This run uses the IHP SG13G2 PDK with a modified .lib file. The gates' delay, capacitance and power values were changed, so the results differ from those of the original IHP SG13G2. The other PDK files (.lef, .gds, wire RC) are unchanged.

[config.mk]
export PLATFORM = ihp-sg13g2
export DESIGN_NAME = ps2_host_tx_flat
export DESIGN_NICKNAME = d
export VERILOG_FILES = /design/src/rtl/ps2_host_tx_if.sv /design/src/rtl/ps2_host_tx.sv /design/src/flat_wrapper.sv
export SDC_FILE = /design/constraint.sdc
export NUM_CORES = 1
export LEC_CHECK = 0
export BUFFER_PORTS_ARGS = -buffer_cell sg13g2_buf_1
export CELL_PAD_IN_SITES_DETAIL_PLACEMENT = 0
export CELL_PAD_IN_SITES_GLOBAL_PLACEMENT = 1
export CORE_ASPECT_RATIO = 1.1
export CORE_MARGIN = 20
export CORE_UTILIZATION = 53
export CTS_CLUSTER_DIAMETER = 40
export CTS_CLUSTER_SIZE = 4
export DETAILED_ROUTE_END_ITERATION = 7
export GPL_TIMING_DRIVEN = 0
export LIB_FILES = /design/modified/sg13g2_stdcell_typ_1p20V_25C.lib
export PLACE_DENSITY = 0.88
export SLEW_MARGIN = 15
export SYNTH_ARGS = -nofsm -noshare
export SYNTH_HDL_FRONTEND = slang
export SYNTH_SLANG_ARGS = --single-unit
[constraint.sdc]
create_clock -name clock -period 5.77 [get_ports clock]
set_input_delay 0.577 -clock clock [delete_from_list [all_inputs] [get_ports clock]]
set_output_delay 0.577 -clock clock [all_outputs]
set_load 0.02 [all_outputs]
[src/rtl/ps2_host_tx_if.sv]
// Command-byte handshake between a controller and the PS/2 host transmitter.
// The controller side is the master; the transmitter side is the slave.
interface ps2_host_tx_if;
  logic [7:0] tx_data;
  logic       tx_valid;
  logic       tx_ready;
  logic       tx_busy;
  logic       tx_done;
  logic       tx_error;

  modport master (
    output tx_data, tx_valid,
    input  tx_ready, tx_busy, tx_done, tx_error
  );

  modport slave (
    input  tx_data, tx_valid,
    output tx_ready, tx_busy, tx_done, tx_error
  );
endinterface

[src/rtl/ps2_host_tx.sv]
// PS/2 host-to-device transmitter: inhibits the bus, requests to send, then
// shifts a command byte out on device-generated clocks and checks the ACK.
module ps2_host_tx #(
  parameter int INHIBIT_CYCLES = 5000,
  parameter int SETUP_CYCLES   = 100,
  parameter int TIMEOUT_CYCLES = 750000
) (
  input  logic         clock,
  input  logic         resetn,
  input  logic         ps2_clk_in,
  input  logic         ps2_data_in,
  output logic         ps2_clk_oe,
  output logic         ps2_data_oe,
  ps2_host_tx_if.slave bus
);

  localparam int PHASE_MAX = (INHIBIT_CYCLES > SETUP_CYCLES) ? INHIBIT_CYCLES : SETUP_CYCLES;
  localparam int PW = $clog2(PHASE_MAX + 1);
  localparam int TW = $clog2(TIMEOUT_CYCLES + 1);
  localparam logic [PW-1:0] INHIBIT_LAST = PW'(INHIBIT_CYCLES - 1);
  localparam logic [PW-1:0] SETUP_LAST   = PW'(SETUP_CYCLES - 1);
  localparam logic [TW-1:0] TIMEOUT_LAST = TW'(TIMEOUT_CYCLES - 1);

  typedef enum logic [2:0] {
    IDLE,
    INHIBIT,
    REQUEST,
    SHIFT,
    ACK,
    WAIT_IDLE
  } state_t;

  state_t        state_q, state_d;
  logic [PW-1:0] phase_q, phase_d;
  logic [TW-1:0] tout_q, tout_d;
  logic [3:0]    bit_idx_q, bit_idx_d;
  logic [7:0]    shreg_q, shreg_d;
  logic          parity_q, parity_d;
  logic          data_oe_q, data_oe_d;
  logic          done_q, done_d;
  logic          error_q, error_d;

  logic clk_meta_q, clk_sync_q, clk_prev_q;
  logic data_meta_q, data_sync_q;
  logic clk_fall;
  logic timed_out;

  // Pad synchronizers idle high so reset release never looks like a falling edge.
  always_ff @(posedge clock or negedge resetn) begin
    if (!resetn) begin
      clk_meta_q  <= 1'b1;
      clk_sync_q  <= 1'b1;
      clk_prev_q  <= 1'b1;
      data_meta_q <= 1'b1;
      data_sync_q <= 1'b1;
    end else begin
      clk_meta_q  <= ps2_clk_in;
      clk_sync_q  <= clk_meta_q;
      clk_prev_q  <= clk_sync_q;
      data_meta_q <= ps2_data_in;
      data_sync_q <= data_meta_q;
    end
  end

  assign clk_fall  = clk_prev_q & ~clk_sync_q;
  assign timed_out = (tout_q == TIMEOUT_LAST);

  always_ff @(posedge clock or negedge resetn) begin
    if (!resetn) begin
      state_q   <= IDLE;
      phase_q   <= '0;
      tout_q    <= '0;
      bit_idx_q <= '0;
      shreg_q   <= '0;
      parity_q  <= 1'b0;
      data_oe_q <= 1'b0;
      done_q    <= 1'b0;
      error_q   <= 1'b0;
    end else begin
      state_q   <= state_d;
      phase_q   <= phase_d;
      tout_q    <= tout_d;
      bit_idx_q <= bit_idx_d;
      shreg_q   <= shreg_d;
      parity_q  <= parity_d;
      data_oe_q <= data_oe_d;
      done_q    <= done_d;
      error_q   <= error_d;
    end
  end

  always_comb begin
    state_d   = state_q;
    phase_d   = phase_q;
    tout_d    = tout_q;
    bit_idx_d = bit_idx_q;
    shreg_d   = shreg_q;
    parity_d  = parity_q;
    data_oe_d = data_oe_q;
    done_d    = 1'b0;
    error_d   = 1'b0;

    unique case (state_q)
      IDLE: begin
        data_oe_d = 1'b0;
        phase_d   = '0;
        tout_d    = '0;
        bit_idx_d = '0;
        if (bus.tx_valid) begin
          shreg_d  = bus.tx_data;
          parity_d = ~^bus.tx_data;
          state_d  = INHIBIT;
        end
      end

      INHIBIT: begin
        if (phase_q == INHIBIT_LAST) begin
          phase_d   = '0;
          data_oe_d = 1'b1;
          state_d   = REQUEST;
        end else begin
          phase_d = phase_q + PW'(1);
        end
      end

      REQUEST: begin
        if (phase_q == SETUP_LAST) begin
          phase_d   = '0;
          tout_d    = '0;
          bit_idx_d = '0;
          state_d   = SHIFT;
        end else begin
          phase_d = phase_q + PW'(1);
        end
      end

      SHIFT: begin
        if (timed_out) begin
          data_oe_d = 1'b0;
          error_d   = 1'b1;
          tout_d    = '0;
          state_d   = IDLE;
        end else begin
          tout_d = tout_q + TW'(1);
          if (clk_fall) begin
            bit_idx_d = bit_idx_q + 4'd1;
            if (bit_idx_q < 4'd8) begin
              data_oe_d = ~shreg_q[bit_idx_q[2:0]];
            end else if (bit_idx_q == 4'd8) begin
              data_oe_d = ~parity_q;
            end else begin
              data_oe_d = 1'b0;
              state_d   = ACK;
            end
          end
        end
      end

      ACK: begin
        if (timed_out) begin
          data_oe_d = 1'b0;
          error_d   = 1'b1;
          tout_d    = '0;
          state_d   = IDLE;
        end else begin
          tout_d = tout_q + TW'(1);
          if (clk_fall) begin
            if (!data_sync_q) begin
              state_d = WAIT_IDLE;
            end else begin
              error_d = 1'b1;
              tout_d  = '0;
              state_d = IDLE;
            end
          end
        end
      end

      WAIT_IDLE: begin
        // Timeout wins over a completion seen in the same cycle.
        if (timed_out) begin
          data_oe_d = 1'b0;
          error_d   = 1'b1;
          tout_d    = '0;
          state_d   = IDLE;
        end else if (clk_sync_q && data_sync_q) begin
          done_d  = 1'b1;
          tout_d  = '0;
          state_d = IDLE;
        end else begin
          tout_d = tout_q + TW'(1);
        end
      end

      default: begin
        data_oe_d = 1'b0;
        state_d   = IDLE;
      end
    endcase
  end

  assign ps2_clk_oe   = (state_q == INHIBIT) || (state_q == REQUEST);
  assign ps2_data_oe  = data_oe_q;
  assign bus.tx_ready = (state_q == IDLE);
  assign bus.tx_busy  = (state_q != IDLE);
  assign bus.tx_done  = done_q;
  assign bus.tx_error = error_q;

endmodule

[src/flat_wrapper.sv]
// flat-port wrapper written by rule: the top's interface ports become plain ports
module ps2_host_tx_flat 
#(
  parameter int INHIBIT_CYCLES = 5000,
  parameter int SETUP_CYCLES   = 100,
  parameter int TIMEOUT_CYCLES = 750000
)
  (clock, resetn, ps2_clk_in, ps2_data_in, ps2_clk_oe, ps2_data_oe, bus_tx_data, bus_tx_valid, bus_tx_ready, bus_tx_busy, bus_tx_done, bus_tx_error);
  ps2_host_tx_if bus_i ();
  input  logic clock;
  input  logic resetn;
  input  logic ps2_clk_in;
  input  logic ps2_data_in;
  output logic ps2_clk_oe;
  output logic ps2_data_oe;
  input wire logic [$bits(bus_i.tx_data)-1:0] bus_tx_data;
  input wire logic [$bits(bus_i.tx_valid)-1:0] bus_tx_valid;
  output wire logic [$bits(bus_i.tx_ready)-1:0] bus_tx_ready;
  output wire logic [$bits(bus_i.tx_busy)-1:0] bus_tx_busy;
  output wire logic [$bits(bus_i.tx_done)-1:0] bus_tx_done;
  output wire logic [$bits(bus_i.tx_error)-1:0] bus_tx_error;
  assign bus_i.tx_data = bus_tx_data;
  assign bus_i.tx_valid = bus_tx_valid;
  assign bus_tx_ready = bus_i.tx_ready;
  assign bus_tx_busy = bus_i.tx_busy;
  assign bus_tx_done = bus_i.tx_done;
  assign bus_tx_error = bus_i.tx_error;
  ps2_host_tx #(.INHIBIT_CYCLES(INHIBIT_CYCLES), .SETUP_CYCLES(SETUP_CYCLES), .TIMEOUT_CYCLES(TIMEOUT_CYCLES)) u_core (.clock(clock), .resetn(resetn), .ps2_clk_in(ps2_clk_in), .ps2_data_in(ps2_data_in), .ps2_clk_oe(ps2_clk_oe), .ps2_data_oe(ps2_data_oe), .bus(bus_i));
endmodule
[ihp-sg13g2_excerpts/config.mk]
# From ihp-sg13g2/config.mk (excerpt)
# The design's config.mk overrides what is set with ?=.
export DONT_USE_CELLS += \
sg13g2_lgcp_1 \
sg13g2_sighold \
sg13g2_slgcp_1 \
sg13g2_dfrbp_2
export CORE_MARGIN ?= 17.5
export PLACE_DENSITY ?= 0.65
export MIN_ROUTING_LAYER    ?= Metal2
export MAX_ROUTING_LAYER    ?= Metal5
[ihp-sg13g2_excerpts/tech.lef]
# From ihp-sg13g2/lef/sg13g2_tech.lef (excerpt)
LAYER Metal1
  TYPE ROUTING ;
  DIRECTION HORIZONTAL ;
  PITCH 0.42 ;
  WIDTH 0.16 ;
END Metal1
LAYER Metal2
  TYPE ROUTING ;
  DIRECTION VERTICAL ;
  PITCH 0.48 ;
  WIDTH 0.20 ;
END Metal2
LAYER Metal3
  TYPE ROUTING ;
  DIRECTION HORIZONTAL ;
  PITCH 0.42 ;
  WIDTH 0.20 ;
END Metal3
LAYER Metal4
  TYPE ROUTING ;
  DIRECTION VERTICAL ;
  PITCH 0.48 ;
  WIDTH 0.20 ;
END Metal4
LAYER Metal5
  TYPE ROUTING ;
  DIRECTION HORIZONTAL ;
  PITCH 0.42 ;
  WIDTH 0.20 ;
END Metal5
# From ihp-sg13g2/lef/sg13g2_stdcell.lef (excerpt)
SITE CoreSite
  CLASS CORE ;
  SIZE 0.48 BY 3.78 ;
END CoreSite
[ihp-sg13g2_excerpts/setRC.tcl]
# From ihp-sg13g2/setRC.tcl (excerpt)
# kohm/um and pF/um, for estimates until the routed wires are extracted.
set_layer_rc -layer Metal2 -resistance 2.53519E-03 -capacitance 1.69121E-04
set_layer_rc -layer Metal3 -resistance 1.54329E-03 -capacitance 1.82832E-04
set_layer_rc -layer Metal4 -resistance 6.31424E-04 -capacitance 1.66454E-04
set_layer_rc -layer Metal5 -resistance 6.84051E-04 -capacitance 8.57431E-05
set_wire_rc -signal -resistance 2.07259E-03 -capacitance 1.73072E-04
set_wire_rc -clock -resistance 2.48603E-03 -capacitance 1.44812E-04
[ihp-sg13g2_excerpts/modified/cells.lib]
/* modified .lib: these are not the original PDK's values */
/* An excerpt, not the whole library; the values are the modified ones that the flow read. It holds,
   for a selection of cell families, the type with the most instances after synthesis. It also
   covers part of the worst setup path after layout. Delay tables are given for some arcs of that
   path, cut to the rows and columns near its slews and loads. Where several tables fit an arc's
   edges, the slowest sets its delay; tables that set no delay on this path are left out. Further
   tables are examples, with their first few index points only. Other cells, attributes and tables
   are omitted. */
/* /design/modified/sg13g2_stdcell_typ_1p20V_25C.lib (modified) */
library (sg13g2_stdcell_typ_1p20V_25C) {
  delay_model : table_lookup;
  capacitive_load_unit (1,pf);
  leakage_power_unit : "1pW";
  time_unit : "1ns";
  voltage_unit : "1V";
  nom_voltage : 1.2;
  power_lut_template (POWER_7x7ds1) {
    variable_1 : input_transition_time;
    variable_2 : total_output_net_capacitance;
  }
  lu_table_template (TIMING_DELAY_7x7ds1) {
    variable_1 : input_net_transition;
    variable_2 : total_output_net_capacitance;
  }
  power_lut_template (passive_POWER_7x1ds1) {
    variable_1 : input_transition_time;
  }
  cell (sg13g2_a21oi_1) {
    area : 9.072;
    cell_leakage_power : 179.729;
    pin (Y) {
      direction : "output";
      function : "!((A1*A2)+B1)";
      max_capacitance : 0.3;
    }
    pin (A1) {
      direction : "input";
      capacitance : 0.00268239;
    }
    pin (A2) {
      direction : "input";
      capacitance : 0.00271405;
    }
    pin (B1) {
      direction : "input";
      capacitance : 0.00256168;
    }
  }
  cell (sg13g2_a22oi_1) {
    area : 10.8486;
    pin (Y) {
      direction : "output";
      function : "!((A1*A2)+(B1*B2))";
      max_capacitance : 0.3;
      timing () {
        related_pin : "A2";
        timing_sense : negative_unate;
        timing_type : combinational;
        when : "(A1 * B1)";
        cell_rise (TIMING_DELAY_7x7ds1) {
          index_1 ("0.0186, 0.0966, 0.174");
          index_2 ("0.001, 0.0234");
          values ( \
            "0.0748975, 0.234447", \
            "0.111553, 0.27566", \
            "0.1345, 0.310256" \
          );
        }
      }
    }
    pin (A1) {
      direction : "input";
      capacitance : 0.00276221;
    }
    pin (A2) {
      direction : "input";
      capacitance : 0.00275516;
    }
    pin (B1) {
      direction : "input";
      capacitance : 0.0027037;
    }
    pin (B2) {
      direction : "input";
      capacitance : 0.0026837;
    }
  }
  cell (sg13g2_and2_1) {
    area : 9.072;
    cell_leakage_power : 136.234;
    pin (X) {
      direction : "output";
      function : "(A*B)";
      max_capacitance : 0.3;
      timing () {
        related_pin : "A";
        timing_sense : positive_unate;
        timing_type : combinational;
        cell_rise (TIMING_DELAY_7x7ds1) {
          index_1 ("0.0186, 0.0966, 0.174");
          index_2 ("0.001, 0.0234");
          values ( \
            "0.0570158, 0.116171", \
            "0.084699, 0.144691", \
            "0.102865, 0.163568" \
          );
        }
      }
    }
    pin (A) {
      direction : "input";
      capacitance : 0.00233916;
    }
    pin (B) {
      direction : "input";
      capacitance : 0.00233323;
    }
  }
  cell (sg13g2_buf_1) {
    area : 7.2576;
    cell_leakage_power : 101.492;
    pin (X) {
      direction : "output";
      function : "A";
      max_capacitance : 0.3;
      timing () {
        related_pin : "A";
        timing_sense : positive_unate;
        timing_type : combinational;
        cell_fall (TIMING_DELAY_7x7ds1) {
          index_1 ("0.0186, 0.0966");
          index_2 ("0.039, 0.0648, 0.108");
          values ( \
            "0.187034, 0.26222, 0.387951", \
            "0.231981, 0.307228, 0.432975" \
          );
        }
      }
    }
    pin (A) {
      direction : "input";
      capacitance : 0.0026708;
    }
  }
  cell (sg13g2_dfrbpq_1) {
    area : 48.9888;
    cell_leakage_power : 459.464;
    pin (Q) {
      direction : "output";
      function : "IQ";
      max_capacitance : 0.3;
      timing () {
        related_pin : "CLK";
        timing_sense : non_unate;
        timing_type : rising_edge;
        cell_rise (TIMING_DELAY_7x7ds1) {
          index_1 ("0.0186, 0.0966, 0.174");
          index_2 ("0.001, 0.0234, 0.039");
          values ( \
            "0.179759, 0.254789, 0.304603", \
            "0.222965, 0.298657, 0.348604", \
            "0.252485, 0.328037, 0.377972" \
          );
        }
      }
    }
    pin (CLK) {
      direction : "input";
      capacitance : 0.0026312;
      internal_power () {
        rise_power (passive_POWER_7x1ds1) {
          index_1 ("0.0186, 0.0966, 0.174");
          values ( \
            "0.00927931, 0.00895482, 0.008977" \
          );
        }
      }
    }
    pin (D) {
      direction : "input";
      capacitance : 0.00134864;
    }
    pin (RESET_B) {
      direction : "input";
      capacitance : 0.00483233;
    }
    ff (IQ,IQN) {
      clear : "RESET_B'";
      clocked_on : "CLK";
      next_state : "D";
    }
  }
  cell (sg13g2_inv_1) {
    area : 5.4432;
    cell_leakage_power : 78.754;
    pin (Y) {
      direction : "output";
      function : "!(A)";
      max_capacitance : 0.3;
      timing () {
        related_pin : "A";
        timing_sense : negative_unate;
        timing_type : combinational;
        cell_rise (TIMING_DELAY_7x7ds1) {
          index_1 ("0.0186, 0.0966, 0.174");
          index_2 ("0.001, 0.0234, 0.039");
          values ( \
            "0.0191252, 0.0789541, 0.119167", \
            "0.0370451, 0.118462, 0.160278", \
            "0.0459971, 0.149758, 0.19645" \
          );
        }
      }
    }
    pin (A) {
      direction : "input";
      capacitance : 0.00301082;
    }
  }
  cell (sg13g2_mux2_1) {
    area : 18.144;
    cell_leakage_power : 236.485;
    pin (X) {
      direction : "output";
      function : "(!S*A0)+(S*A1)";
      max_capacitance : 0.3;
      timing () {
        related_pin : "A0";
        timing_sense : positive_unate;
        timing_type : combinational;
        cell_rise (TIMING_DELAY_7x7ds1) {
          index_1 ("0.0186, 0.0966, 0.174");
          index_2 ("0.001, 0.0234");
          values ( \
            "0.068431, 0.1296", \
            "0.0991918, 0.160649", \
            "0.120124, 0.182355" \
          );
        }
      }
      internal_power () {
        related_pin : "S";
        rise_power (POWER_7x7ds1) {
          index_1 ("0.0186, 0.0966");
          index_2 ("0.001, 0.0234");
          values ( \
            "0.00853216, 0.00888993", \
            "0.0084463, 0.00878593" \
          );
        }
      }
    }
    pin (A0) {
      direction : "input";
      capacitance : 0.00250249;
    }
    pin (A1) {
      direction : "input";
      capacitance : 0.00259615;
    }
    pin (S) {
      direction : "input";
      capacitance : 0.00454528;
    }
  }
  cell (sg13g2_nand2_1) {
    area : 7.2576;
    cell_leakage_power : 118.619;
    pin (Y) {
      direction : "output";
      function : "!(A*B)";
      max_capacitance : 0.3;
    }
    pin (A) {
      direction : "input";
      capacitance : 0.00320338;
    }
    pin (B) {
      direction : "input";
      capacitance : 0.00330571;
    }
  }
  cell (sg13g2_nand2_2) {
    area : 10.8864;
    pin (Y) {
      direction : "output";
      function : "!(A*B)";
      max_capacitance : 0.6;
      timing () {
        related_pin : "B";
        timing_sense : negative_unate;
        timing_type : combinational;
        cell_fall (TIMING_DELAY_7x7ds1) {
          index_1 ("0.0966, 0.174, 0.3294");
          index_2 ("0.0468, 0.078");
          values ( \
            "0.258633, 0.360789", \
            "0.306589, 0.413373", \
            "0.385322, 0.504924" \
          );
        }
      }
    }
    pin (A) {
      direction : "input";
      capacitance : 0.0062067;
    }
    pin (B) {
      direction : "input";
      capacitance : 0.00634157;
    }
  }
  cell (sg13g2_nor2_1) {
    area : 7.2576;
    cell_leakage_power : 76.2896;
    pin (Y) {
      direction : "output";
      function : "!(A+B)";
      max_capacitance : 0.3;
    }
    pin (A) {
      direction : "input";
      capacitance : 0.00282783;
    }
    pin (B) {
      direction : "input";
      capacitance : 0.00271473;
    }
  }
  cell (sg13g2_nor2b_1) {
    area : 9.072;
    pin (Y) {
      direction : "output";
      function : "!(A+!B_N)";
      max_capacitance : 0.3;
      timing () {
        related_pin : "B_N";
        timing_sense : positive_unate;
        timing_type : combinational;
        cell_rise (TIMING_DELAY_7x7ds1) {
          index_1 ("0.0966, 0.174, 0.3294, 0.6408");
          index_2 ("0.001, 0.0234");
          values ( \
            "0.166578, 0.374436", \
            "0.200643, 0.408787", \
            "0.249103, 0.458505", \
            "0.315491, 0.529823" \
          );
        }
      }
    }
    pin (A) {
      direction : "input";
      capacitance : 0.00271884;
    }
    pin (B_N) {
      direction : "input";
      capacitance : 0.00210731;
    }
  }
  cell (sg13g2_o21ai_1) {
    area : 9.072;
    cell_leakage_power : 178.562;
    pin (Y) {
      direction : "output";
      function : "!((A1+A2)*B1)";
      max_capacitance : 0.3;
      timing () {
        related_pin : "B1";
        timing_sense : negative_unate;
        timing_type : combinational;
        when : "(!A1 * A2)";
        cell_fall (TIMING_DELAY_7x7ds1) {
          index_1 ("0.174, 0.3294, 0.6408");
          index_2 ("0.001, 0.0234");
          values ( \
            "0.0766985, 0.244349", \
            "0.0940686, 0.308368", \
            "0.116472, 0.400704" \
          );
        }
      }
      internal_power () {
        related_pin : "B1";
        rise_power (POWER_7x7ds1) {
          index_1 ("0.0186, 0.0966");
          index_2 ("0.001, 0.0234, 0.039");
          values ( \
            "0.00215767, 0.00281199, 0.00280227", \
            "0.00196227, 0.00251127, 0.00256092" \
          );
        }
      }
    }
    pin (A1) {
      direction : "input";
      capacitance : 0.00401214;
    }
    pin (A2) {
      direction : "input";
      capacitance : 0.00397531;
    }
    pin (B1) {
      direction : "input";
      capacitance : 0.00381946;
    }
  }
  cell (sg13g2_or2_1) {
    area : 9.072;
    cell_leakage_power : 178.087;
    pin (X) {
      direction : "output";
      function : "(A+B)";
      max_capacitance : 0.3;
      timing () {
        related_pin : "A";
        timing_sense : positive_unate;
        timing_type : combinational;
        cell_rise (TIMING_DELAY_7x7ds1) {
          index_1 ("0.0186, 0.0966, 0.174");
          index_2 ("0.001, 0.0234");
          values ( \
            "0.057494, 0.124788", \
            "0.095401, 0.163229", \
            "0.119847, 0.188561" \
          );
        }
      }
    }
    pin (A) {
      direction : "input";
      capacitance : 0.00259219;
    }
    pin (B) {
      direction : "input";
      capacitance : 0.00241198;
    }
  }
  cell (sg13g2_xnor2_1) {
    area : 14.5152;
    cell_leakage_power : 151.918;
    pin (Y) {
      direction : "output";
      function : "!(A^B)";
      max_capacitance : 0.3;
      timing () {
        related_pin : "A";
        timing_sense : non_unate;
        timing_type : combinational;
        cell_rise (TIMING_DELAY_7x7ds1) {
          index_1 ("0.0186, 0.0966, 0.174");
          index_2 ("0.001, 0.0234, 0.039");
          values ( \
            "0.0533082, 0.182687, 0.27082", \
            "0.080299, 0.214211, 0.302701", \
            "0.0970663, 0.24144, 0.330694" \
          );
        }
      }
    }
    pin (A) {
      direction : "input";
      capacitance : 0.00511583;
    }
    pin (B) {
      direction : "input";
      capacitance : 0.00463036;
    }
  }
}
Results with the modified .lib:
# The excerpt's cells in the synthesized netlist
[synth_cell_usage]
columns = ["cell", "count", "total_area_um2"]
rows = [
  ["dfrbpq_1", 57, 2792.4],
  ["o21ai_1", 35, 317.5],
  ["nand2_1", 28, 203.2],
  ["a21oi_1", 23, 208.7],
  ["inv_1", 22, 119.8],
  ["nor2_1", 20, 145.2],
  ["xnor2_1", 14, 203.2],
  ["mux2_1", 13, 235.9],
  ["buf_1", 10, 72.6],
  ["and2_1", 7, 63.5],
  ["nor2b_1", 6, 54.4],
  ["or2_1", 6, 54.4],
  ["a22oi_1", 3, 32.5],
  ["nand2_2", 1, 10.9],
  ["other types (17)", 98, 1126.7],
  ["all cells", 343, 5640.9],
]

# Worst setup path after layout, arc by arc
# Extracted parasitics: loads include the wires, and delays are computed at the effective capacitance, not at the whole load.
[layout_launch]
path_type = "register -> register"
launch_clk_at_ns = 0.4789
[layout_arcs]
columns = ["cell", "pins", "edge_in_out", "input_wire_delay_ns", "in_slew_ns", "fanout", "load_pF", "arc_delay_ns"]
rows = [
  ["dfrbpq_1", "CLK -> Q", "rise -> rise", 0.0000, 0.0444, 1, 0.0038, 0.2032],
  ["buf_1", "A -> X", "rise -> rise", 0.0000, 0.0310, 3, 0.0170, 0.1332],
  ["buf_1", "A -> X", "rise -> rise", 0.0002, 0.1005, 8, 0.0361, 0.2432],
  ["nor2b_1", "B_N -> Y", "rise -> rise", 0.0006, 0.2001, 4, 0.0194, 0.3797],
  ["o21ai_1", "B1 -> Y", "rise -> fall", 0.0002, 0.2797, 2, 0.0072, 0.1438],
  ["a22oi_1", "A2 -> Y", "fall -> rise", 0.0000, 0.1133, 1, 0.0048, 0.1445],
  ["buf_2", "A -> X", "rise -> rise", 0.0000, 0.1019, 2, 0.0123, 0.1477],
  ["buf_1", "A -> X", "rise -> rise", 0.0002, 0.0507, 8, 0.0438, 0.2438],
  ["nand2_2", "B -> Y", "rise -> fall", 0.0003, 0.2401, 7, 0.0490, 0.3478],
  ["buf_8", "A -> X", "fall -> fall", 0.0007, 0.2643, 3, 0.0140, 0.1974],
  ["buf_1", "A -> X", "fall -> fall", 0.0000, 0.0416, 8, 0.0406, 0.2045],
  ["nor3_1", "B -> Y", "fall -> rise", 0.0010, 0.1712, 1, 0.0048, 0.2342],
  ["a21o_1", "B1 -> X", "rise -> rise", 0.0000, 0.1822, 1, 0.0028, 0.1406],
]
[layout_capture]
arrival_time_ns = 3.2458
required_ns = 6.1178
slack_ns = 2.8720

Results with the modified .lib:
==> flow_summary.toml <==
[status]
status = "finished with violations"
violations = "max-fanout violations"

[floorplan]
initial_utilization_pct = 56.4
core_um2 = 9990
die-area_um2 = 20500
ios = 19
dieHeight_um = 148
die_w_um = 138
well_tap_count = 0
rows = 27

[yosys]
avgSynthCellArea_um2 = 16.4
syn_area_um2 = 5640
synthCells = 343
synth_ff_type = "dfrbpq_1"
seq_area_frac_synth_pct = 49.5
synth_warnings = 1
ys_ff_latch = 57
synthDistinctLibCells = 31
synth_nets = 356

[timing]
max_freq_ghz = 0.345
drv_fanout = 1
worst_slew_pin_slew_ns = 0.630
final_max_slew_viol_count = 0
setup_tns_ns = 0
fin_crit_sh_pct = 50.2
layout_min_cycle_time_ns = 2.90
rsz0062_at_grt = "no"
finalHoldViolations = 0
fin_skew_ns = 0.00604
finalWorstSetupSlack_ns = 2.87
slew_headroom_pct = 74.9
setup_viol = 0

[critical_path]
cp_top_family = "buffers and inverters"
crit_buf_inv = 6
cp_common_cell = "buf_1"
regToRegSetupSlack_ns = 2.87
path_max_fanout = 8
cpMaxStageDelayCell = "nor2b_1"
r2r_end = "u_core.tout_q[5]"
startpoint_type = "flop"
cp-end-kind = "flop"
r2r_cells = 12
max_stage_delay_ns = 0.38
rr_startpoint = "u_core.state_q[2]"
worstPathRequired_ns = 6.12
cp_cell_sequence = "buf_1 -> buf_1 -> nor2b_1 -> o21ai_1 -> a22oi_1 -> buf_2 -> buf_1 -> nand2_2 -> buf_8 -> buf_1 -> nor3_1 -> a21o_1"
critical_path_arrival_ns = 3.25
crit_start = "u_core.state_q[2]"
criticalPathCategory = "flop to flop"

[clock_tree]
cts_resized = 0
cts_buffer_depth = 2
htreeDepth = 4
clkLatencyLatePin_ns = 0.48
cts_tree = "done"
clk_pin_slew_ns = 0.05
clock-root-buffer = "buf_4"
hold_buffers = 0
cts_num_sinks = 57
postCtsSetupRepairBufs = 0
cts-buffers-inserted = 17

[layout]
diodes = 0
final_util_pct = 63.9
drive_gt1_share_pct = 5.38
final_nets = 417
areaGrowthSynthToFinish_pct = 13.3
fillerInstances = 520

[global_route]
track_usage_pct = 6.91
antenna_found_initial = 0
grt_start_max_net_pins = 17
grt.overflow.total = 0
grt_pass1_vias = 2627
grt_pass1_wl_um = 15900

[power_and_ir_drop]
vdd_drop_max_mv = 1.67
power.total_uw = 1290
power_density_nw_per_um2 = 202
power.static_leakage_uw = 0.340

[placement]
pre_cts_slack_ns = 2.94
port_buffers = 18
dpl.hpwl_um = 7390
routabilityCongestion = 0.484

[worst_hold_path]
hold_class = "primary input to flop"
whs_endpoint = "u_core.clk_meta_q"
hp-start = "ps2_clk_in"
hold-path-cell-count = 2

[routing]
route.detailed.drc = 0
drt-wirelength-per-cell_um = 24.0
drtIter0Drc = 121
drt.antenna.violating_nets = 0
routed_wl_um = 9800
dr.pass1.iters = 4
wl_metal3_um = 4250
metal4_length_um = 246
wl_metal2_um = 5280
via_per_inst = 6.40
vias = 2619

[run]
max-cap-violations = 0
[worst register-to-register path: cells and delay by family, from the launching register on]
| family | cells | stage delay [ns] |
|---|---|---|
| AO/OA/AOI/OAI | 3 | 0.42 |
| AND/OR/NAND/NOR | 3 | 0.97 |
| flip-flops | 1 | 0.20 |
| buffers and inverters | 6 | 1.16 |
[worst max-delay path by stage]
stage          slack, ns            endpoint  depth (start not counted)
2_1_floorplan       3.67     u_core.parity_q                          5
3_3_place_gp        3.19  u_core.ps2_data_oe                          1
3_5_place_dp        2.94    u_core.tout_q[5]                         12
4_1_cts             2.91    u_core.tout_q[5]                         12
5_1_grt             2.67    u_core.tout_q[5]                         12
6_report            2.87    u_core.tout_q[5]                         12
[sequential cells by signal, summed over array words and instances (netlist names)]
name / flops
u_core.state_q: 3
u_core.data_meta_q: 1
u_core.bit_idx_q: 4
u_core.bus.tx_done: 1
u_core.clk_meta_q: 1
u_core.parity_q: 1
u_core.ps2_data_oe: 1
u_core.shreg_q: 8
u_core.bus.tx_error: 1
u_core.tout_q: 20
u_core.clk_sync_q: 1
u_core.clk_prev_q: 1
u_core.phase_q: 13
u_core.data_sync_q: 1
[cell type report]
cell class	instances	area [um^2]	area share (%)
inverters	22	120	1.87
plain buffers	12	105	1.65
repair buffers	42	305	4.77
clock buffers	24	443	6.93
multi-input cells	252	2620	41.1
flip-flops and latches	57	2790	43.7
[stage by stage]
step	hold WS, ns	instance area [um^2]	instances
final	0.214	6390	409
after global routing	0.171	6390	409
after CTS	0.192	6390	409
after detailed placement	0.213	5950	385
after global placement	0.214	5770	361
after floorplan	0.212	5640	343
[kinds of logic (layout without fill, tap and decap cells)]
kind of cell    count (synthesis)  count (layout)  synth area share [%]
compound gates                 75              75                  13.1
mux                            15              15                  5.53
flops                          57              57                  49.5
xor+xnor                       19              19                  4.89
buf+inv                        34             100                  3.99
simple gates                  143             143                  23.0
[cell usage in the layout, fill, tap and decap left out, types with 2 or more instances in the layout]
cell / n
nor2b_1: 6
nand2_1: 28
nor2_1: 20
or2_1: 6
dfrbpq_1: 57
nand3b_1: 3
nor3_1: 16
nor4_1: 9
o21ai_1: 35
xnor2_1: 14
buf_1: 59
a22oi_1: 3
inv_1: 22
mux2_1: 13
and2_1: 7
nand2b_1: 12
xor2_1: 5
a21o_1: 13
mux4_1: 2
buf_8: 17
nand4_1: 12
a21oi_1: 23
nand3_1: 14
and3_1: 5
[synth_stat cells, types with 2 or more instances]
library cell	number	share of area, %
mux4_1	2	1.4
nand3_1	14	2.3
nand2_1	28	3.6
a21oi_1	23	3.7
o21ai_1	35	5.6
nor2b_1	6	0.96
dfrbpq_1	57	50
a22oi_1	3	0.58
inv_1	22	2.1
or2_1	6	0.96
nand4_1	12	2.3
nor3_1	16	2.6
xnor2_1	14	3.6
nand3b_1	3	0.68
nand2b_1	12	1.9
and3_1	5	1.1
and2_1	7	1.1
a21o_1	13	2.9
buf_1	10	1.3
xor2_1	5	1.3
mux2_1	13	4.2
nor2_1	20	2.6
nor4_1	9	1.7
[where the power goes]
part           switching (uW)  total [uW]  internal, uW
clock network             123         343           220
registers                28.5         556           527
logic                     238         393           154
[layer usage]
layer   global-route usage, %  vias up  part of all wire [%]
Metal4                      0        2                   2.5
Metal3                   10.8       42                    43
Metal5                      0        -                  0.18
Metal1                      -     1372                     -
Metal2                   17.7     1203                    54
Power figures use the tool's default switching activity.
